## src/rtl/grf_wb_arbiter_if.sv

```systemverilog
// grf_wb_arbiter_if
//   Bundles the W-stage request, the MDU valid/ready request and the
//   registered GRF write port shared by the arbiter and its neighbours.
//   slave  : arbiter view (requests in; stall, ready and GRF write out).
//   master : requester/GRF view (requests out; stall, ready and GRF write in).
//   W stage : p_we, p_a3[4:0], p_wd[31:0], p_pc[31:0], p_stall
//   MDU     : m_valid, m_a3[4:0], m_wd[31:0], m_pc[31:0], m_ready
//   GRF     : grf_we, grf_a3[4:0], grf_wd[31:0], grf_pc[31:0]
interface grf_wb_arbiter_if;
  logic        p_we;
  logic [4:0]  p_a3;
  logic [31:0] p_wd;
  logic [31:0] p_pc;
  logic        p_stall;

  logic        m_valid;
  logic [4:0]  m_a3;
  logic [31:0] m_wd;
  logic [31:0] m_pc;
  logic        m_ready;

  logic        grf_we;
  logic [4:0]  grf_a3;
  logic [31:0] grf_wd;
  logic [31:0] grf_pc;

  modport slave (
    input  p_we, p_a3, p_wd, p_pc, m_valid, m_a3, m_wd, m_pc,
    output p_stall, m_ready, grf_we, grf_a3, grf_wd, grf_pc
  );

  modport master (
    output p_we, p_a3, p_wd, p_pc, m_valid, m_a3, m_wd, m_pc,
    input  p_stall, m_ready, grf_we, grf_a3, grf_wd, grf_pc
  );
endinterface

```

## src/rtl/grf_wb_arbiter.sv

```systemverilog
// grf_wb_arbiter
//   Shares the single GRF write port between the pipeline W stage (fixed
//   priority) and the multiply/divide unit (valid/ready). A starvation
//   counter forces one stall cycle so a waiting MDU write always lands.
//   Writes to $0 are never forwarded to the GRF.
// Ports:
//   clk   : clock, rising edge
//   reset : asynchronous, active-low reset
//   bus   : grf_wb_arbiter_if.slave (W stage, MDU and GRF write signals)
// Parameters:
//   STARVE_LIMIT : consecutive denied MDU cycles before a forced grant (1..15)
//   CNT_W        : starvation counter width, must hold STARVE_LIMIT
// Build option:
//   GRF_WB_TRACE_EN : when defined, prints one line per committed GRF write.
module grf_wb_arbiter #(
  parameter int unsigned STARVE_LIMIT = 4,
  parameter int unsigned CNT_W        = 4
) (
  input logic              clk,
  input logic              reset,
  grf_wb_arbiter_if.slave  bus
);

  typedef enum logic [1:0] {
    IDLE  = 2'd0,
    WAIT  = 2'd1,
    FORCE = 2'd2
  } state_t;

  state_t             r_state;
  state_t             w_state_nxt;
  logic [CNT_W-1:0]   r_cnt;
  logic [CNT_W-1:0]   w_cnt_nxt;
  logic [CNT_W-1:0]   w_cnt_inc;

  logic               r_p_stall;
  logic               r_grf_we;
  logic [4:0]         r_grf_a3;
  logic [31:0]        r_grf_wd;
  logic [31:0]        r_grf_pc;

  logic               w_p_req;
  logic               w_p_grant;
  logic               w_m_ready;
  logic               w_m_write;
  logic               w_m_deny;
  logic               w_write;
  logic [4:0]         w_win_a3;
  logic [31:0]        w_win_wd;
  logic [31:0]        w_win_pc;

  // Grant decision. An MDU write to $0 is accepted at once even alongside
  // a P write, since it never needs the port.
  always_comb begin
    w_p_req   = bus.p_we && (bus.p_a3 != '0);
    w_p_grant = 1'b0;
    w_m_ready = 1'b0;
    if (r_state == FORCE) begin
      w_m_ready = bus.m_valid;
    end else if (bus.m_valid && (bus.m_a3 == '0)) begin
      w_m_ready = 1'b1;
      w_p_grant = w_p_req;
    end else if (w_p_req) begin
      w_p_grant = 1'b1;
    end else begin
      w_m_ready = bus.m_valid;
    end
    w_m_write = w_m_ready && (bus.m_a3 != '0);
    w_m_deny  = bus.m_valid && !w_m_ready;
    w_write   = w_p_grant || w_m_write;

    w_win_a3  = w_p_grant ? bus.p_a3 : bus.m_a3;
    w_win_wd  = w_p_grant ? bus.p_wd : bus.m_wd;
    w_win_pc  = w_p_grant ? bus.p_pc : bus.m_pc;
  end

  // Next state and counter. Any cycle without a denial (granted or no
  // request) clears the count, so FORCE always exits to IDLE.
  always_comb begin
    w_cnt_inc   = r_cnt + CNT_W'(1);
    w_cnt_nxt   = '0;
    w_state_nxt = IDLE;
    if (w_m_deny) begin
      w_cnt_nxt   = w_cnt_inc;
      w_state_nxt = (w_cnt_inc == CNT_W'(STARVE_LIMIT)) ? FORCE : WAIT;
    end
  end

  // p_stall is registered from the next state so it is high exactly
  // while the FSM sits in FORCE.
  always_ff @(posedge clk or negedge reset) begin
    if (!reset) begin
      r_state   <= IDLE;
      r_cnt     <= '0;
      r_p_stall <= 1'b0;
      r_grf_we  <= 1'b0;
      r_grf_a3  <= '0;
      r_grf_wd  <= '0;
      r_grf_pc  <= '0;
    end else begin
      r_state   <= w_state_nxt;
      r_cnt     <= w_cnt_nxt;
      r_p_stall <= (w_state_nxt == FORCE);
      r_grf_we  <= w_write;
      if (w_write) begin
        r_grf_a3 <= w_win_a3;
        r_grf_wd <= w_win_wd;
        r_grf_pc <= w_win_pc;
      end
    end
  end

`ifdef GRF_WB_TRACE_EN
  always_ff @(posedge clk) begin
    if (reset && w_write) begin
      $display("%d@%h: $%d <= %h", $time, w_win_pc, w_win_a3, w_win_wd);
    end
  end
`endif

  // m_ready is combinational; gate it so it is low during reset.
  assign bus.m_ready = w_m_ready && reset;
  assign bus.p_stall = r_p_stall;
  assign bus.grf_we  = r_grf_we;
  assign bus.grf_a3  = r_grf_a3;
  assign bus.grf_wd  = r_grf_wd;
  assign bus.grf_pc  = r_grf_pc;

endmodule

```

## src/flat_wrapper.sv

```systemverilog
// flat-port wrapper written by rule: the top's interface ports become plain ports
module grf_wb_arbiter_flat 
#(
  parameter int unsigned STARVE_LIMIT = 4,
  parameter int unsigned CNT_W        = 4
)
  (clk, reset, bus_p_we, bus_p_a3, bus_p_wd, bus_p_pc, bus_m_valid, bus_m_a3, bus_m_wd, bus_m_pc, bus_p_stall, bus_m_ready, bus_grf_we, bus_grf_a3, bus_grf_wd, bus_grf_pc);
  grf_wb_arbiter_if bus_i ();
  input logic clk;
  input logic reset;
  input wire logic [$bits(bus_i.p_we)-1:0] bus_p_we;
  input wire logic [$bits(bus_i.p_a3)-1:0] bus_p_a3;
  input wire logic [$bits(bus_i.p_wd)-1:0] bus_p_wd;
  input wire logic [$bits(bus_i.p_pc)-1:0] bus_p_pc;
  input wire logic [$bits(bus_i.m_valid)-1:0] bus_m_valid;
  input wire logic [$bits(bus_i.m_a3)-1:0] bus_m_a3;
  input wire logic [$bits(bus_i.m_wd)-1:0] bus_m_wd;
  input wire logic [$bits(bus_i.m_pc)-1:0] bus_m_pc;
  output wire logic [$bits(bus_i.p_stall)-1:0] bus_p_stall;
  output wire logic [$bits(bus_i.m_ready)-1:0] bus_m_ready;
  output wire logic [$bits(bus_i.grf_we)-1:0] bus_grf_we;
  output wire logic [$bits(bus_i.grf_a3)-1:0] bus_grf_a3;
  output wire logic [$bits(bus_i.grf_wd)-1:0] bus_grf_wd;
  output wire logic [$bits(bus_i.grf_pc)-1:0] bus_grf_pc;
  assign bus_i.p_we = bus_p_we;
  assign bus_i.p_a3 = bus_p_a3;
  assign bus_i.p_wd = bus_p_wd;
  assign bus_i.p_pc = bus_p_pc;
  assign bus_i.m_valid = bus_m_valid;
  assign bus_i.m_a3 = bus_m_a3;
  assign bus_i.m_wd = bus_m_wd;
  assign bus_i.m_pc = bus_m_pc;
  assign bus_p_stall = bus_i.p_stall;
  assign bus_m_ready = bus_i.m_ready;
  assign bus_grf_we = bus_i.grf_we;
  assign bus_grf_a3 = bus_i.grf_a3;
  assign bus_grf_wd = bus_i.grf_wd;
  assign bus_grf_pc = bus_i.grf_pc;
  grf_wb_arbiter #(.STARVE_LIMIT(STARVE_LIMIT), .CNT_W(CNT_W)) u_core (.clk(clk), .reset(reset), .bus(bus_i));
endmodule
```

## config.mk

```make
export PLATFORM = asap7
export DESIGN_NAME = grf_wb_arbiter_flat
export DESIGN_NICKNAME = d
export VERILOG_FILES = /design/src/rtl/grf_wb_arbiter_if.sv /design/src/rtl/grf_wb_arbiter.sv /design/src/flat_wrapper.sv
export SDC_FILE = /design/constraint.sdc
export NUM_CORES = 1
export LEC_CHECK = 0
export ABC_AREA = 1
export BUFFER_PORTS_ARGS = -buffer_cell BUFx2_ASAP7_75t_R
export CAP_MARGIN = 20
export CELL_PAD_IN_SITES_DETAIL_PLACEMENT = 0
export CELL_PAD_IN_SITES_GLOBAL_PLACEMENT = 1
export CORE_AREA = 1 1 14.9 13.8
export CORNER = WC
export DETAILED_ROUTE_END_ITERATION = 10
export DIE_AREA = 0 0 15.9 14.8
export HOLD_SLACK_MARGIN = 8.0
export PLACE_DENSITY_LB_ADDON = 0.1
export REMOVE_ABC_BUFFERS = 1
export SLEW_MARGIN = 10
export SYNTH_ARGS = -nofsm -noshare
export SYNTH_HDL_FRONTEND = slang
export SYNTH_SLANG_ARGS = --single-unit
```

## constraint.sdc

```tcl
# times in ps, capacitances in fF
create_clock -name clk -period 610 [get_ports clk]
set_clock_uncertainty 20 [all_clocks]
set_input_delay 61 -clock clk [delete_from_list [all_inputs] [get_ports clk]]
set_output_delay 61 -clock clk [all_outputs]
set_load 3 [all_outputs]
```

==> results of run 1 <==
[how the worst min path moves through the flow]
stage | end | cells after the start | from | slack, ps
after floorplan | u_core.bus.grf_a3[0] | 0 | reset | 13
after global placement | u_core.bus.grf_pc[3] | 3 | bus_p_pc[3] | 78
after detailed placement | u_core.bus.grf_pc[20] | 3 | bus_p_pc[20] | 79
after CTS | u_core.bus.grf_wd[26] | 3 | bus_p_wd[26] | -23
after global routing | u_core.bus.grf_a3[0] | 4 | bus_p_a3[0] | 8
final | u_core.bus.grf_a3[0] | 4 | bus_p_a3[0] | 13
[flip-flops by register name, indices dropped and copies added (netlist names)]
name,count
u_core.bus.grf_pc,32
u_core.bus.grf_a3,5
u_core.r_cnt,4
u_core.bus.p_stall,1
u_core.bus.grf_we,1
u_core.bus.grf_wd,32
u_core.r_state,1
[what timing repair did]
item	CTS	global route
endpoints found under the setup margin	0	0
endpoints found under the hold margin	69	71
setup buffers	0	0
hold buffers	177	94
[kinds of logic after synthesis]
kind of cell | count (synthesis) | synth area share [%]
and+or+nand+nor | 165 | 26.5
DFF | 76 | 39.1
other | 1 | 0.0594
xor gates and xnor gates | 2 | 0.436
AOI/OAI and AO/OA | 141 | 22.3
buffers and inverters | 117 | 11.5
[routing by layer]
metal	GRT usage [%]	part of all wire (%)
M2	22.0	38
M3	18.7	47
M4	3.67	9.6
M5	4.22	5.7
M6	0	0
M7	0	0
[synthesized netlist by cell type]
cell	instances
TIEHIx1	1
BUFx2	12
BUFx3	8
AND2x2	2
AOI21x1	70
NAND3x1	68
INVx1	79
NAND2x1	12
XOR2x2	2
DFFASRHQNx1	76
BUFx12f	7
NOR3x1	2
BUFx6f	11
AND3x1	4
NOR2x1	76
AND4x1	1
OAI21x1	71
[area by class of cell]
class	count	share of cell area (%)
clock buffers	14	1.63
clock inverters	2	0.129
inverters	79	3.05
multi-input cells	308	32.0
flip-flops and latches	76	25.4
well taps	94	2.42
tie cells	76	2.93
repair buffers	497	32.4
[stage by stage]
stage / worst slack [ps] / setup TNS [ps] / utilization, % / hold slack [ps]
after floorplan: -791 / -56206 / - / 12.8
after global placement: 172 / 0 / 52.2 / 78.3
after detailed placement: 164 / 0 / 52.2 / 79.3
after CTS: 133 / 0 / 60.7 / -23.4
after global routing: 102 / 0 / 64.6 / 8.47
final: 121 / 0 / 64.6 / 12.5
[tightest hold or removal path, delay by kind of cell]
family / cells / cell delay (ps)
compound gates: 2 / 28
buf+inv: 1 / 29
simple gates: 1 / 33
[power breakdown]
group	internal, uW	switching (uW)	total (uW)
sequential	108	3.40	112
clock	45.4	40.0	85.4
combinational	59.9	73.0	134
total	214	116	331
==> run_results.csv, run 1 <==
group,metric,value,unit
worst_setup_path,cp_num_cells,8,
synth,synth_top_area_share,39.1,%
worst_setup_path,worst-path-buf-inv,4,
worst_setup_path,crit_end,"u_core.bus.grf_wd[1]",
synth,yosysTopAreaCell,"DFFASRHQNx1",
grt,grt_pass1_vias,6402,
synth,synth_area,73.6,um^2
sta,min_period,489,ps
drt,vias,6726,
sta,setup_viol,0,
synth,seq_area_frac_synth,39.1,%
worst_setup_path,cp.required,655,ps
layout,diodes,0,
layout,drive_gt1_share,49.1,%
cts,path_clk_slew,35,ps
sta,post-route-period-util,80.1,%
placed_design,place_hpwl,1280,um
worst_setup_path,endpoint_kind,"register",
job,cap_violations,0,
worst_hold_path,hold_path_class,"input port to register",
worst_setup_path,path_cells,"OAI21x1 > INVx1 > OAI21x1 > BUFx6f > BUFx5 > NOR2x1 > OAI21x1 > BUFx2",
cts,root_buffer,"BUFx4",
drt,drt_iter0_markers,111,
layout,fillCellCount,1000,
cts,clk_latency,92,ps
floorplan,fp.dieW,15.9,um
drt,wire_per_inst,1.67,um
grt,grt_max_degree,77,
drt,m4_wirelength,183,um
floorplan,rows,47,
drt,wl_m3,900,um
worst_setup_path,path_delay_family,"buffers and inverters",
worst_setup_path,cp-startpoint,"u_core.bus.p_stall",
placed_design,place.gp.congestion,0.557,
placed_design,place_inst,859,
floorplan,pin_count,214,
worst_setup_path,crit_fanout,26,
worst_setup_path,path_class,"register to register",
drt,ant_nets,0,
synth,yosys_register_bits,76,
worst_setup_path,reg2reg_from,"u_core.bus.p_stall",
floorplan,coreArea,175,um^2
synth,yosysWarningCount,1,
sta,hold_violations,0,
cts,cts_sinks,76,
power_and_ir_drop,p_leak,1.03,uW
synth,syn_inst,502,
cts,cts_resized,0,
grt,grt_first_pass_wirelength,2960,um
worst_setup_path,critPathLaunchType,"register",
sta,slew_viol_final,0,
layout,synthToLayoutAreaGrowth,54.0,%
worst_setup_path,r2r_slack,121,ps
worst_setup_path,cp.arrival,533,ps
synth,synth_area_leaders,"DFFASRHQNx1, NAND3x1, OAI21x1",
drt,drtPass1Iterations,4,
grt,grt_usage,9.87,%
drt,wl_m2,721,um
drt,drc,0,
worst_setup_path,slowest_delay,104,ps
sta,rsz0062_at_grt,"no",
placed_design,placedInstanceArea,91.6,um^2
worst_setup_path,rr_worst_depth,8,
grt,overflow,0,
worst_setup_path,slowest_stage,"DFFASRHQNx1",
sta,fmax,2.05,GHz
power_and_ir_drop,power_density,2920,nW/um^2
power_and_ir_drop,vdd_ir_drop_max,974,uV
sta,worst_slew_pin_slew,252,ps
drt,finalWirelength,1920,um
synth,postSynthAreaPerCell,0.147,um^2
layout,finalNonFillerCells,1146,
drt,via_per_inst,5.87,
floorplan,dieHeight,14.8,um
cts,cts_tree,"built",
power_and_ir_drop,p_total,331,uW
layout,layout_common_cells,"BUFx2, INVx1, NOR2x1, DFFASRHQNx1, TIEHIx1",
sta,relSlewSlack,21.2,%
layout,finalInstanceArea,113,um^2
worst_setup_path,r2r_end,"u_core.bus.grf_wd[1]",
synth,synthDistinctLibCells,17,
floorplan,start_util,42.0,%
placed_design,numPortBuffers,213,
worst_setup_path,cp_common_cell,"OAI21x1",
floorplan,die-area,235,um^2
layout,layout.nets,1189,
cts,clk_path_buf_depth,2,
layout,mostFrequentLayoutCell,"BUFx2",
layout,multi_input_comb_area,36.3,um^2
cts,cts_buffers,9,
layout,seq_area,28.8,um^2
cts,cts_max_level,3,
outcome,outcome,"finished, final reports clean",
No activity file was read; power rests on OpenSTA's default activity.
==> inputs of run 2 (changes only) <==
- ABC_AREA: 1 -> 0
- CORE_AREA: 1 1 14.9 13.8 -> 1 1 14.5 13.4
- DIE_AREA: 0 0 15.9 14.8 -> 0 0 15.5 14.4
- clock period: 610 -> 480 ps (I/O delays scaled with it)
==> run_results.csv, run 2 <==
group,metric,value,unit
outcome,outcome,"finished, final reports clean",
cts,root_buffer,"BUFx4",
power_and_ir_drop,p_total,387,uW
synth,yosysWarningCount,1,
worst_setup_path,crit_fanout,8,
layout,mostFrequentLayoutCell,"BUFx2",
synth,syn_inst,413,
layout,layout_common_cells,"BUFx2, INVx1, DFFASRHQNx1, TIEHIx1, AO21x1",
placed_design,numPortBuffers,213,
grt,grt_first_pass_wirelength,2660,um
sta,setup_viol,0,
sta,rsz0062_at_grt,"no",
job,cap_violations,0,
placed_design,place_hpwl,1140,um
cts,cts_resized,0,
sta,min_period,461,ps
power_and_ir_drop,p_int,270,uW
layout,fillCellCount,957,
placed_design,pre_cts_ws,50.3,ps
worst_setup_path,endpoint_kind,"output port",
synth,synthFlopType,"DFFASRHQNx1",
drt,drc,0,
power_and_ir_drop,power_density,4030,nW/um^2
placed_design,place.gp.congestion,0.563,
sta,relSlewSlack,23.1,%
drt,drtPass1Iterations,4,
worst_setup_path,cp.required,412,ps
grt,grt_max_degree,77,
synth,synth_area_leaders,"DFFASRHQNx1, OA22x2, AO21x1",
worst_setup_path,reg2reg_from,"u_core.bus.p_stall",
cts,cts_buffers,9,
sta,fmax,2.17,GHz
layout,seq_area,28.8,um^2
floorplan,pin_count,214,
synth,synthDistinctLibCells,27,
drt,ant_nets,0,
synth,ys_top_cells_by_count,"DFFASRHQNx1, INVx1, AO21x1",
grt,overflow,0,
worst_setup_path,critPathLaunchType,"register",
layout,multi_input_comb_area,24.5,um^2
drt,finalWirelength,1700,um
drt,drt_iter0_markers,160,
floorplan,start_util,36.3,%
power_and_ir_drop,seq_power_share,36.4,%
drt,wire_per_inst,1.71,um
drt,via_per_inst,5.86,
drt,vias,5806,
cts,cts_max_level,3,
cts,path_clk_slew,35,ps
layout,diodes,0,
sta,worst_slew_pin_slew,246,ps
synth,ys_async_sr_fraction,100,%
floorplan,coreArea,163,um^2
power_and_ir_drop,clockPowerShare,26.7,%
synth,yosys_register_bits,76,
synth,seq_area_frac_synth,48.6,%
sta,post-route-period-util,95.9,%
synth,yosysTopAreaCell,"DFFASRHQNx1",
worst_setup_path,path_class,"register to output port",
synth,postSynthAreaPerCell,0.143,um^2
sta,hold_violations,0,
cts,clk_path_buf_depth,2,
power_and_ir_drop,p_sw_share,30.1,%
layout,layout.nets,1037,
power_and_ir_drop,vdd_ir_drop_max,1460,uV
cts,clk_latency,91,ps
floorplan,fp.dieW,15.5,um
cts,cts_tree,"built",
power_and_ir_drop,p_comb_share,36.9,%
floorplan,die-area,223,um^2
layout,drive_gt1_share,64.9,%
worst_setup_path,cp-startpoint,"u_core.bus.p_stall",
grt,grt_usage,9.19,%
worst_setup_path,r2r_slack,33,ps
synth,synth_top_area_share,48.6,%
worst_hold_path,hold_path_class,"input port to asynchronous set/reset pin",
power_and_ir_drop,p_leak,0.931,uW
grt,grt_pass1_vias,5788,
sta,fin_ws,19.5,ps
worst_setup_path,rr_worst_depth,6,
worst_setup_path,cp.arrival,393,ps
synth,synth_area,59.3,um^2
power_and_ir_drop,power_switching,117,uW
sta,slew_viol_final,0,
floorplan,dieHeight,14.4,um
cts,cts_sinks,76,
layout,synthToLayoutAreaGrowth,62.1,%
worst_setup_path,r2r_end,"u_core.bus.grf_pc[4]",
floorplan,rows,45,
[run 2: worst max path at each step]
| stage | to | slack [ps] | depth (start not counted) |
|---|---|---|---|
| after global routing | bus_m_ready | 4 | 4 |
| final | bus_m_ready | 19 | 4 |
| after global placement | u_core.bus.grf_a3[1] | 50 | 6 |
| after CTS | bus_m_ready | 17 | 4 |
| after detailed placement | u_core.bus.grf_a3[1] | 50 | 6 |
| after floorplan | u_core.bus.grf_a3[1] | -274 | 4 |
[run 2: logic make-up after synthesis]
logic type | share of synthesized area (%)
other | 0.0738
xor gates and xnor gates | 0.541
DFF | 48.6
AOI/OAI and AO/OA | 28.2
and+or+nand+nor | 12.5
buffers and inverters | 10.1
[run 2: cell type report]
class                   instances  share of cell area, %
multi-input cells             227                   25.5
tie cells                      76                   3.46
inverters                      76                   3.46
well taps                      90                   2.73
repair buffers                429                   33.0
clock buffers                  16                   1.94
flip-flops and latches         76                   30.0
[run 2: power groups by stage]
| stage | combinational (uW) | clock [uW] | sequential, uW |
|---|---|---|---|
| 2_1_floorplan | 76.6 | 0 | 144 |
| 3_3_place_gp | 114 | 0 | 144 |
| 3_5_place_dp | 114 | 0 | 144 |
| 4_1_cts | 137 | 106 | 141 |
| 5_1_grt | 150 | 111 | 142 |
| 6_report | 143 | 103 | 141 |
[run 2: worst max-delay path, stage by stage, from the launching register on]
cell and delay (ps):
DFFASRHQNx1 98, INVx1 30, AO221x2 76, OA211x2 57
BUFx2 38
[run 2: metrics by stage]
| step | cells | util [%] | setup TNS [ps] | hold slack [ps] | area, um^2 |
|---|---|---|---|---|---|
| final | 990 | 58.8 | 0 | 11.3 | 96.1 |
| after global routing | 990 | 58.8 | 0 | 8.39 | 96.1 |
| after CTS | 943 | 56.7 | 0 | -35.3 | 92.6 |
| after detailed placement | 768 | 48.5 | 0 | 64.9 | 79.2 |
| after global placement | 768 | 48.5 | 0 | 64.3 | 79.2 |
| after floorplan | 455 | - | -17841 | -0.248 | 59.9 |
[run 2: what timing repair did]
item                      CTS  global route
hold buffers              159            47
setup buffers               0             0
hold endpoints to repair  116            40
[run 2: metal layers]
layer | global-route usage, % | wire length, um | up-vias
M6 | 0 | 0 | 0
M1 | - | - | 2262
M2 | 19.7 | 639 | 3043
M5 | 4.71 | 120 | 2
M3 | 16.7 | 746 | 378
M7 | 0 | 0 | -
M4 | 4.33 | 190 | 121
